File: src/rtl/wb_writer.sv
// Write-back stage: registers the MEM-stage result, selects ALU/load/link data and drives
// a single write pulse per instruction plus a same-cycle bypass and a retire counter.
module wb_writer #(
  parameter int DATA_W      = 32,
  parameter int ADDR_W      = 5,
  parameter int LINK_OFFSET = 8,
  parameter int CNT_W       = 32
) (
  input  logic              clk,
  input  logic              rst_n,
  input  logic              mem_valid,
  input  logic              mem_regwrite,
  input  logic [ADDR_W-1:0] mem_dst,
  input  logic [1:0]        mem_wbsel,
  input  logic [DATA_W-1:0] mem_alu_result,
  input  logic [DATA_W-1:0] mem_load_data,
  input  logic [2:0]        mem_load_type,
  input  logic [DATA_W-1:0] mem_pc,
  input  logic              wb_hold,
  input  logic              wb_flush,
  output logic              reg_write,
  output logic [ADDR_W-1:0] wr_addr,
  output logic [DATA_W-1:0] wr_data,
  output logic              fwd_valid,
  output logic [ADDR_W-1:0] fwd_addr,
  output logic [DATA_W-1:0] fwd_data,
  output logic              align_err,
  output logic [CNT_W-1:0]  retired
);

  localparam logic [2:0] LT_LW  = 3'd0;
  localparam logic [2:0] LT_LH  = 3'd1;
  localparam logic [2:0] LT_LHU = 3'd2;
  localparam logic [2:0] LT_LB  = 3'd3;
  localparam logic [2:0] LT_LBU = 3'd4;

  localparam logic [1:0] SEL_ALU  = 2'd0;
  localparam logic [1:0] SEL_LOAD = 2'd1;
  localparam logic [1:0] SEL_LINK = 2'd2;

  localparam logic [DATA_W-1:0] LINK_OFF_C = DATA_W'(LINK_OFFSET);

  // Little-endian lane extraction with sign/zero extension; reserved types yield zero.
  function automatic logic [DATA_W-1:0] load_extend(input logic [DATA_W-1:0] word,
                                                    input logic [2:0]        ltype,
                                                    input logic [1:0]        off);
    logic [15:0] half_v;
    logic [7:0]  byte_v;
    half_v = word[{off[1], 4'b0000} +: 16];
    byte_v = word[{off, 3'b000} +: 8];
    case (ltype)
      LT_LW:   load_extend = word;
      LT_LH:   load_extend = {{(DATA_W-16){half_v[15]}}, half_v};
      LT_LHU:  load_extend = {{(DATA_W-16){1'b0}}, half_v};
      LT_LB:   load_extend = {{(DATA_W-8){byte_v[7]}}, byte_v};
      LT_LBU:  load_extend = {{(DATA_W-8){1'b0}}, byte_v};
      default: load_extend = {DATA_W{1'b0}};
    endcase
  endfunction

  function automatic logic load_misaligned(input logic [2:0] ltype, input logic [1:0] off);
    case (ltype)
      LT_LW:          load_misaligned = (off != 2'b00);
      LT_LH, LT_LHU:  load_misaligned = off[0];
      LT_LB, LT_LBU:  load_misaligned = 1'b0;
      default:        load_misaligned = 1'b1;
    endcase
  endfunction

  logic              cap_valid_s;
  logic              cap_err_s;
  logic              cap_write_s;
  logic [DATA_W-1:0] cap_data_s;
  logic              reg_write_s;

  logic              valid_r;
  logic              write_r;
  logic              written_r;
  logic [ADDR_W-1:0] dst_r;
  logic [DATA_W-1:0] data_r;
  logic              align_err_r;
  logic [CNT_W-1:0]  retired_r;

  // Decode the incoming MEM entry so the WB entry holds ready-to-write data.
  always_comb begin
    cap_data_s = mem_alu_result;
    cap_err_s  = 1'b0;
    case (mem_wbsel)
      SEL_ALU: begin
        cap_data_s = mem_alu_result;
      end
      SEL_LOAD: begin
        cap_data_s = load_extend(mem_load_data, mem_load_type, mem_alu_result[1:0]);
        cap_err_s  = load_misaligned(mem_load_type, mem_alu_result[1:0]);
      end
      SEL_LINK: begin
        cap_data_s = mem_pc + LINK_OFF_C;
      end
      default: begin
        cap_data_s = mem_alu_result;
      end
    endcase
    cap_valid_s = mem_valid & ~wb_flush;
    cap_write_s = mem_regwrite & (mem_wbsel != 2'd3) & (mem_dst != {ADDR_W{1'b0}}) & ~cap_err_s;
  end

  // The written flag suppresses repeat pulses while a held entry sits in WB.
  assign reg_write_s = valid_r & write_r & ~written_r;

  // WB entry, sticky alignment error and retire counter; the counter bumps at capture
  // so it already reflects the instruction during its first WB cycle.
  always_ff @(posedge clk or negedge rst_n) begin
    if (!rst_n) begin
      valid_r     <= 1'b0;
      write_r     <= 1'b0;
      written_r   <= 1'b0;
      dst_r       <= {ADDR_W{1'b0}};
      data_r      <= {DATA_W{1'b0}};
      align_err_r <= 1'b0;
      retired_r   <= {CNT_W{1'b0}};
    end else if (!wb_hold) begin
      valid_r     <= cap_valid_s;
      write_r     <= cap_write_s;
      written_r   <= 1'b0;
      dst_r       <= mem_dst;
      data_r      <= cap_data_s;
      align_err_r <= align_err_r | (cap_valid_s & cap_err_s);
      retired_r   <= retired_r + {{(CNT_W-1){1'b0}}, cap_valid_s};
    end else begin
      written_r   <= written_r | reg_write_s;
    end
  end

  assign reg_write = reg_write_s;
  assign wr_addr   = dst_r;
  assign wr_data   = data_r;
  assign fwd_valid = reg_write_s;
  assign fwd_addr  = dst_r;
  assign fwd_data  = data_r;
  assign align_err = align_err_r;
  assign retired   = retired_r;

endmodule
File: config.mk
export PLATFORM = ihp-sg13g2
export DESIGN_NAME = wb_writer
export DESIGN_NICKNAME = d
export VERILOG_FILES = /design/src/rtl/wb_writer.sv
export SDC_FILE = /design/constraint.sdc
export NUM_CORES = 1
export LEC_CHECK = 0
export ABC_AREA = 1
export BUFFER_PORTS_ARGS = -buffer_cell sg13g2_buf_2
export CAP_MARGIN = 40
export CELL_PAD_IN_SITES_DETAIL_PLACEMENT = 1
export CELL_PAD_IN_SITES_GLOBAL_PLACEMENT = 2
export CORE_ASPECT_RATIO = 1.5
export CORE_UTILIZATION = 29
export CTS_CLUSTER_DIAMETER = 120
export CTS_CLUSTER_SIZE = 8
export DETAILED_ROUTE_END_ITERATION = 6
export MAX_ROUTING_LAYER = Metal4
export PLACE_DENSITY_LB_ADDON = 0.1
export RECOVER_POWER = 25
export SKIP_LAST_GASP = 1
export SYNTH_ARGS = -nofsm -noshare
export SYNTH_HDL_FRONTEND = slang
export SYNTH_SLANG_ARGS = --single-unit
File: constraint.sdc
create_clock -name clk -period 3.1 [get_ports clk]
set_input_delay 0.155 -clock clk [delete_from_list [all_inputs] [get_ports clk]]
set_output_delay 0.155 -clock clk [all_outputs]
set_load 0.01 [all_outputs]
==> results of run 1 <==
## layout make-up
cell class,instances,share of cell area
multi-input combinational,375,0.344
sequential,73,0.325
timing repair buffer,266,0.210
clock buffer,17,0.0682
inverter,98,0.0490
clock inverter,7,0.00347
## kinds of logic after synthesis
| logic type | after synthesis | share of synthesized area |
|---|---|---|
| compound gates | 152 | 0.198 |
| xor+xnor | 21 | 0.0365 |
| buf+inv | 161 | 0.119 |
| flops | 73 | 0.428 |
| mux | 8 | 0.0174 |
| simple gates | 194 | 0.200 |
## flip-flops by register name, summed over array words and instances, names as in the netlist
register	count
write_r	1
valid_r	1
align_err	1
fwd_addr	5
written_r	1
fwd_data	32
retired	32
## layer usage
metal,wire length (um),GRT usage,up-vias
Metal1,-,-,2556
Metal2,15600,0.236,2294
Metal3,12100,0.135,81
Metal4,915,0.00315,0
Metal5,0,-,-
## power by group through the flow
stage | sequential (uW) | clock [uW] | combinational [uW]
2_1_floorplan | 1430 | 0 | 174
3_3_place_gp | 1420 | 0 | 410
3_5_place_dp | 1430 | 0 | 412
4_1_cts | 1420 | 1160 | 414
5_1_grt | 1430 | 1200 | 446
6_report | 1420 | 1140 | 406
## worst paths after layout
kind | start | to | slack, ns | cells past startpoint
worst min register to register | write_r$_DFFE_PN0N_ | write_r$_DFFE_PN0N_ | 0.28 | 2
worst max register to register | retired[0]$_DFFE_PN0N_ | retired[30]$_DFFE_PN0N_ | 0.35 | 12
min in group asynchronous | rst_n | fwd_data[8]$_DFFE_PN0N_ | 0.19 | 1
worst min-delay path | mem_regwrite | write_r$_DFFE_PN0N_ | 0.05 | 3
max in group asynchronous | rst_n | retired[22]$_DFFE_PN0N_ | 2.06 | 5
worst max-delay path | retired[0]$_DFFE_PN0N_ | retired[30]$_DFFE_PN0N_ | 0.35 | 12
## critical path, stage by stage (launching register included)
cell and delay (ns):
dfrbpq_1 0.21, nand3_1 0.14, nor3_2 0.15, nand4_1 0.27
nor3_2 0.20, nand4_1 0.31, nor3_2 0.20, nand4_1 0.28
nor3_2 0.18, nand4_1 0.24, nor3_2 0.21, nand3_1 0.13
nor2b_1 0.10
## per-stage QoR
step | worst slack, ns | utilization
floorplan | 0.825 | -
detailed placement | 0.342 | 0.362
CTS | 0.326 | 0.390
global placement | 0.477 | 0.362
global route | 0.00584 | 0.390
finish | 0.351 | 0.390
## layout by cell type, fill, tap and decap left out, drive strengths merged
master	instances
inv	105
nor2b	13
or2	1
nor2	37
nand2b	17
buf	283
dfrbpq	73
a21o	10
a21oi	28
and3	2
mux2	8
a22oi	40
xnor2	15
o21ai	43
nand3	32
nor4	3
nand3b	1
and2	4
nand4	13
nand2	55
a221oi	31
nor3	16
xor2	6
==> impl_metrics.ini, run 1 <==
[outcome]
status = finished with violations
failed_checks = fanout limit

[power]
pwr-share-clk = 0.384
p_sw_frac = 0.214
internal_power_uw = 2320
pwr-share-seq = 0.479
power.density_nw_per_um2 = 269
combPwrFrac = 0.137
p_sw_uw = 634
leakage_uw = 1.06
ir_worst_vdd_uv = 6290
finalPower_uw = 2960

[detailed_routing]
drt_pass1_iterations = 4
ant_nets = 0
vias = 4931
vias_per_cell = 5.90
drt-wirelength-per-cell_um = 34.1
post-route-drc-count = 0
routed_wl_um = 28500
first_iter_violations = 283

[setup_path]
crit_type = register to register
start_kind = register
worst_ep_required_time_ns = 3.28
crit_arrival_ns = 2.93
cp_max_fo = 5
cp-end-kind = register

[timing]
tightest_slew_ns = 0.359
fin_crit_ns = 2.75
grt_setup_unrepaired = no
finalSetupViolations = 0
fanout_violations = 1
holdWs_ns = 0.0485
fin_setup_tns_ns = 0
finalCritPeriodShare = 0.887
slew_headroom = 0.857
fmax_ghz = 0.364
fin_skew_ns = 0.00747
slew_violations = 0
hold_viol_final = 0

[layout]
final_nets = 943
ff_latch_area_um2 = 3580
stdcell_area_um2 = 11000
fill_cells = 2101
stdcell_count = 836
multi_input_area_um2 = 3780
antennaDiodeCount = 0
area_growth_pct = 31.7
drive_gt1_frac = 0.280

[placement]
place_inst = 812
gp_congestion = 0.746
dpl-instance-area_um2 = 10200
port_buffers = 220
hpwl_um = 24200

[logic_synthesis]
synth_area_um2 = 8350
yosys-top-cells-area = dfrbpq_1, inv_1, buf_1, a221oi_1, a22oi_1
synth_most_common_cell = inv_1
synth_warnings = 1
ys.flop_type = dfrbpq_1
ys_types = 25
syn_inst = 609
ys_seq_area_frac = 0.428
syn_nets = 721
synth_common_cells = inv_1, dfrbpq_1, buf_1
avgSynthCellArea_um2 = 13.7
synth_area_leader_cell = dfrbpq_1
synth_top_cell_area_share = 0.428
yosys_register_bits = 73

[clock_tree]
clock_latency_ns = 0.30
clk_pin_slew_ns = 0.03
cts_sinks = 73
numCtsBuffers = 17
postCtsResizedCells = 0
clockRootBuffer = buf_8
cts_tree = built
post-cts-setup-buffer-count = 0
cts_buffer_depth = 2
h-tree-depth = 4
cts_hold_buf = 0

[global_route]
grt_max_degree = 17
antenna_found_initial = 0
grt-ovfl-total = 0
grt_pass1_vias = 5327
grt_pass1_wl_um = 41200
track_usage = 0.126

[die]
core.rowCount = 54
num_tap_cells = 0
coreArea_um2 = 28200
die_h_um = 243
ioPinCount = 221
start_util = 0.296
die_x_um = 174
fp.dieArea_um2 = 42100

[worst_hold_path]
hp-class = input pin to register

[run]
drv_cap = 0
No activity file was read; power rests on OpenSTA's default activity.
==> run 2: changes to the inputs <==
CORE_MARGIN = 20   (was unset)
SETUP_SLACK_MARGIN = 0.4   (was unset)
==> run 2 against run 1 <==
The flow still finishes with violations (fanout limit). Cell area up 0.56%. Flip-flop and latch count unchanged. Highest routed layer unchanged. Sequential share of layout area down 0.18 points. Clock power about the same. Register-to-register slack better by 0.29 ns. Critical path depth up 4. Critical endpoint is now retired[31]$_DFFE_PN0N_. Die area up 5.0%. Fmax up 12%. Non-clock buffer count up 6. Combinational power about the same.
==> impl_metrics.ini, run 2 (synthesis results as in run 1) <==
[outcome]
status = finished with violations
failed_checks = fanout limit

[die]
fp.dieArea_um2 = 44200
die_x_um = 179
num_tap_cells = 0
core.rowCount = 54
coreArea_um2 = 28200
die_h_um = 248
start_util = 0.296
ioPinCount = 221

[clock_tree]
cts_buffer_depth = 2
numCtsBuffers = 17
h-tree-depth = 4
clockRootBuffer = buf_8
clk_pin_slew_ns = 0.03
cts_hold_buf = 0
cts_tree = built
cts_sinks = 73
clock_latency_ns = 0.29

[run]
drv_cap = 0

[setup_path]
start_kind = register
crit_arrival_ns = 2.63
crit_type = register to register
worst_ep_required_time_ns = 3.28
cp-end-kind = register
cp_max_fo = 5

[timing]
fanout_violations = 1
slew_headroom = 0.855
fin_skew_ns = 0.00377
tightest_slew_ns = 0.365
grt_setup_unrepaired = no
finalCritPeriodShare = 0.792
hold_viol_final = 0
slew_violations = 0
fin_setup_tns_ns = 0
fmax_ghz = 0.407
fin_crit_ns = 2.45
finalSetupViolations = 0

[layout]
layout_commonest_cell = buf_2
ff_latch_area_um2 = 3580
stdcell_count = 842
antennaDiodeCount = 0
fill_cells = 2113
final_nets = 949
multi_input_area_um2 = 3780
drive_gt1_frac = 0.290
final_core_util = 0.392
final_cell_mix = buf_2, inv_1, dfrbpq_1
area_growth_pct = 32.4

[power]
internal_power_uw = 2320
p_sw_frac = 0.214
p_sw_uw = 634
ir_worst_vdd_uv = 4180
combPwrFrac = 0.138
pwr-share-clk = 0.384
power.density_nw_per_um2 = 268
leakage_uw = 1.06
pwr-share-seq = 0.478

[global_route]
antenna_found_initial = 0
grt-ovfl-total = 0
track_usage = 0.120
grt_pass1_wl_um = 41200
grt_pass1_vias = 5262
grt_max_degree = 17

[detailed_routing]
ant_nets = 0
routed_wl_um = 29000
drt-wirelength-per-cell_um = 34.4
vias = 4885
first_iter_violations = 248
post-route-drc-count = 0
vias_per_cell = 5.80
drt_pass1_iterations = 4

[placement]
gp_congestion = 0.723
place_inst = 812
hpwl_um = 24500
port_buffers = 220

[worst_hold_path]
hp-class = input pin to register
run 2: cell count changes in the layout (fill, tap and decap cells not counted), sizes merged:
cell / before / now
buf: 283 / 289
run 2: per-stage QoR:
step	worst slack (ns)	power, uW	area [um^2]	hold slack (ns)
after floorplan	0.825	1600	8350	0.252
after detailed placement	0.348	1840	10200	0.279
after global routing	0.415	3070	11100	0.0226
after global placement	0.481	1840	10200	0.281
final	0.645	2960	11100	0.0472
after CTS	0.469	2990	11000	0.0250
run 2: power by group through the flow:
stage,Clock (uW),Combinational [uW],Sequential [uW]
floorplan,0,174,1430
detailed placement,0,413,1430
global placement,0,412,1420
CTS,1160,415,1420
finish,1140,407,1420
global route,1200,449,1420
run 2: worst paths after layout:
path / from / to / slack (ns) / cells after the start
worst max-delay path: retired[0]$_DFFE_PN0N_ / retired[31]$_DFFE_PN0N_ / 0.65 / 16
worst min-delay path: mem_dst[1] / fwd_addr[1]$_DFFE_PN0N_ / 0.05 / 3
worst max register to register: retired[0]$_DFFE_PN0N_ / retired[31]$_DFFE_PN0N_ / 0.65 / 16
worst min register to register: write_r$_DFFE_PN0N_ / write_r$_DFFE_PN0N_ / 0.29 / 2
max in group asynchronous: rst_n / retired[10]$_DFFE_PN0N_ / 2.19 / 4
min in group asynchronous: rst_n / fwd_addr[4]$_DFFE_PN0N_ / 0.18 / 1
run 2: routing by layer:
| layer | up-vias | GRT usage | routed length, um |
|---|---|---|---|
| Metal5 | - | - | 0 |
| Metal4 | 0 | 0 | 358 |
| Metal3 | 49 | 0.132 | 12500 |
| Metal2 | 2268 | 0.224 | 16100 |
| Metal1 | 2568 | - | - |
run 2: final cells by class:
class / instances / share of cell area
repair buffers: 272 / 0.215
clock inverters: 7 / 0.00345
multi-input cells: 375 / 0.342
clock buffers: 17 / 0.0678
flip-flops and latches: 73 / 0.324
inverters: 98 / 0.0488
run 2: worst max-delay path: stages (launching register included):
cell and delay (ns):
dfrbpq_1 0.21, nand3_1 0.15, nor3_2 0.16, nand4_1 0.14
buf_2 0.12, nor3_2 0.14, nand4_1 0.13, buf_2 0.11
nor3_2 0.14, nand4_1 0.13, buf_2 0.12, nor3_2 0.11
nand4_1 0.23, nor3_2 0.21, nand3_1 0.13, nand2_1 0.06
nand2_1 0.04
run 2: what timing repair did:
item                                   in CTS  in global routing
setup endpoints to repair                   2                  4
endpoints found under the hold margin       0                  0
resized for setup                           0                  0
pin swaps                                   1                  2
setup buffers                               2                  4
==> run 3: changes to the inputs <==
ABC_AREA = 0   (was 1)
CORE_UTILIZATION = 28   (was 29)
clock period = 2.2 ns   (was 3.1 ns; I/O delays follow)
==> run 3 against run 2 <==
The run still ends with fanout limit unresolved. Synthesized cell count down 3.4%. First-iteration DRC count is 15% higher. Clock skew up 0.0024 ns. Setup slack improved by 0.046 ns. Non-clock buffer count is 11 higher. Fmax rose by 63%. Core utilization fell by 2.2 points. Largest power group unchanged.
==> impl_metrics.ini, run 3 <==
[power]
leakage_uw = 1.23
p_sw_uw = 926
internal_power_uw = 3330
p_sw_frac = 0.217
ir_worst_vdd_uv = 7930
combPwrFrac = 0.151
pwr-share-seq = 0.474
pwr-share-clk = 0.375
power.density_nw_per_um2 = 366

[clock_tree]
clockRootBuffer = buf_8
cts_hold_buf = 7
h-tree-depth = 4
post-cts-setup-buffer-count = 0
cts_sinks = 73
cts_tree = built
clock_latency_ns = 0.30
cts_buffer_depth = 2
clk_pin_slew_ns = 0.03
postCtsResizedCells = 0
numCtsBuffers = 17

[outcome]
failed_checks = fanout limit
status = finished with violations

[logic_synthesis]
ys.flop_type = dfrbpq_1
avgSynthCellArea_um2 = 15.3
ys_seq_area_frac = 0.398
yosys-top-cells-area = dfrbpq_1, xnor2_1, buf_1, a22oi_1, a221oi_1
yosys_register_bits = 73
synth_top_cell_area_share = 0.398
synth_most_common_cell = dfrbpq_1
syn_nets = 700
synth_area_um2 = 9000
ys_types = 32
synth_area_leader_cell = dfrbpq_1
synth_common_cells = dfrbpq_1, buf_1, inv_1
synth_warnings = 1
syn_inst = 588

[layout]
final_core_util = 0.370
antennaDiodeCount = 0
layout_commonest_cell = buf_2
stdcell_count = 816
final_nets = 923
drive_gt1_frac = 0.294
final_cell_mix = buf_2, dfrbpq_1, buf_1
area_growth_pct = 29.3

[timing]
post-route-worst-setup-slack_ns = 0.691
fin_crit_ns = 1.51
tightest_slew_ns = 0.492
slew_violations = 0
slew_headroom = 0.804
finalSetupViolations = 0
finalCritPeriodShare = 0.686
fmax_ghz = 0.663
grt_setup_unrepaired = no
fanout_violations = 1
fin_skew_ns = 0.00622
fin_setup_tns_ns = 0
hold_viol_final = 0

[detailed_routing]
drt_pass1_iterations = 5
vias_per_cell = 6.23
ant_nets = 0
vias = 5085
first_iter_violations = 284
routed_wl_um = 31700
post-route-drc-count = 0
drt-wirelength-per-cell_um = 38.8
drt-metal2-wl_um = 17700
top_layer = Metal4
metal4WireLength_um = 698
dr_wl_metal3_um = 13300

[placement]
port_buffers = 220
place_ws_ns = 0.632
gp_congestion = 0.717
place_inst = 785
hpwl_um = 26800

[worst_hold_path]
hp-class = input pin to register

[setup_path]
start_kind = register
crit_arrival_ns = 1.68
worst_ep_required_time_ns = 2.37
crit_type = register to register
cp_max_fo = 8
cp-end-kind = register

[die]
num_tap_cells = 0
die_h_um = 260
fp.dieArea_um2 = 48400
coreArea_um2 = 31400
ioPinCount = 221
start_util = 0.286
die_x_um = 186
core.rowCount = 57

[global_route]
track_usage = 0.119
antenna_found_initial = 0
grt_pass1_vias = 5394
grt_max_degree = 17
grt_pass1_wl_um = 45100
grt-ovfl-total = 0

[run]
drv_cap = 0
==> run 3: changes by cell type in the layout (fill, tap and decap cells not counted), sizes merged, moves of 8 or more <==
cell / change
inv: -53
nand2: -23
and4: +8
xor2: +11
mux2: +11
o21ai: -10
nand3: -16
a21o: +15
and2: +9
nor4: +8
nor2: -17
xnor2: +16
==> run 3: final timing paths <==
path	startpoint	to	slack, ns	depth (start not counted)
min in group asynchronous	rst_n	retired[27]$_DFFE_PN0N_	0.14	1
max in group asynchronous	rst_n	fwd_data[28]$_DFFE_PN0N_	1.31	4
setup reg to reg	retired[0]$_DFFE_PN0N_	retired[29]$_DFFE_PN0N_	0.69	7
hold / removal	mem_pc[29]	fwd_data[29]$_DFFE_PN0N_	0.03	3
setup / recovery	retired[0]$_DFFE_PN0N_	retired[29]$_DFFE_PN0N_	0.69	7
hold reg to reg	align_err$_DFFE_PN0N_	align_err$_DFFE_PN0N_	0.28	1
==> run 3: cells by family after synthesis <==
kind of cell / after synthesis / share of synthesized area
XOR/XNOR: 48 / 0.0775
AO/OA/AOI/OAI: 148 / 0.183
buffers and inverters: 124 / 0.101
AND/OR/NAND/NOR: 172 / 0.186
multiplexers: 23 / 0.0553
flip-flops: 73 / 0.398
==> run 3: metrics by stage <==
stage	cell area, um^2	power (uW)	hold WS [ns]
2_1_floorplan	9000	2320	0.207
3_3_place_gp	10700	2680	0.274
3_5_place_dp	10700	2690	0.274
4_1_cts	11600	4310	0.0251
5_1_grt	11600	4420	0.0306
6_report	11600	4260	0.0346
==> run 3: final cells by class <==
type	instances	area (um^2)
fillers	2298	19800
multi-input cells	391	4510
flip-flops and latches	73	3580
clock inverters	7	38.1
inverters	45	245
clock buffers	17	749
repair buffers	283	2510
==> run 3: per-layer routing <==
| layer | global-route usage | vias up |
|---|---|---|
| Metal1 | - | 2574 |
| Metal2 | 0.227 | 2420 |
| Metal3 | 0.127 | 91 |
| Metal4 | 0.000629 | 0 |
| Metal5 | - | - |
==> run 3: critical path, cell delays in order (launching register included) <==
cell,delay [ns]
dfrbpq_1,0.23
nand3_1,0.14
nor4_2,0.13
buf_1,0.17
and4_1,0.22
buf_1,0.20
nand4_1,0.17
xnor2_1,0.13
==> run 3: power by group through the flow <==
stage / Sequential [uW] / Clock (uW) / Combinational [uW]
final: 2020 / 1600 / 644
after global routing: 2040 / 1670 / 709
after CTS: 2030 / 1630 / 658
after detailed placement: 2040 / 0 / 648
after global placement: 2030 / 0 / 648
after floorplan: 2040 / 0 / 287
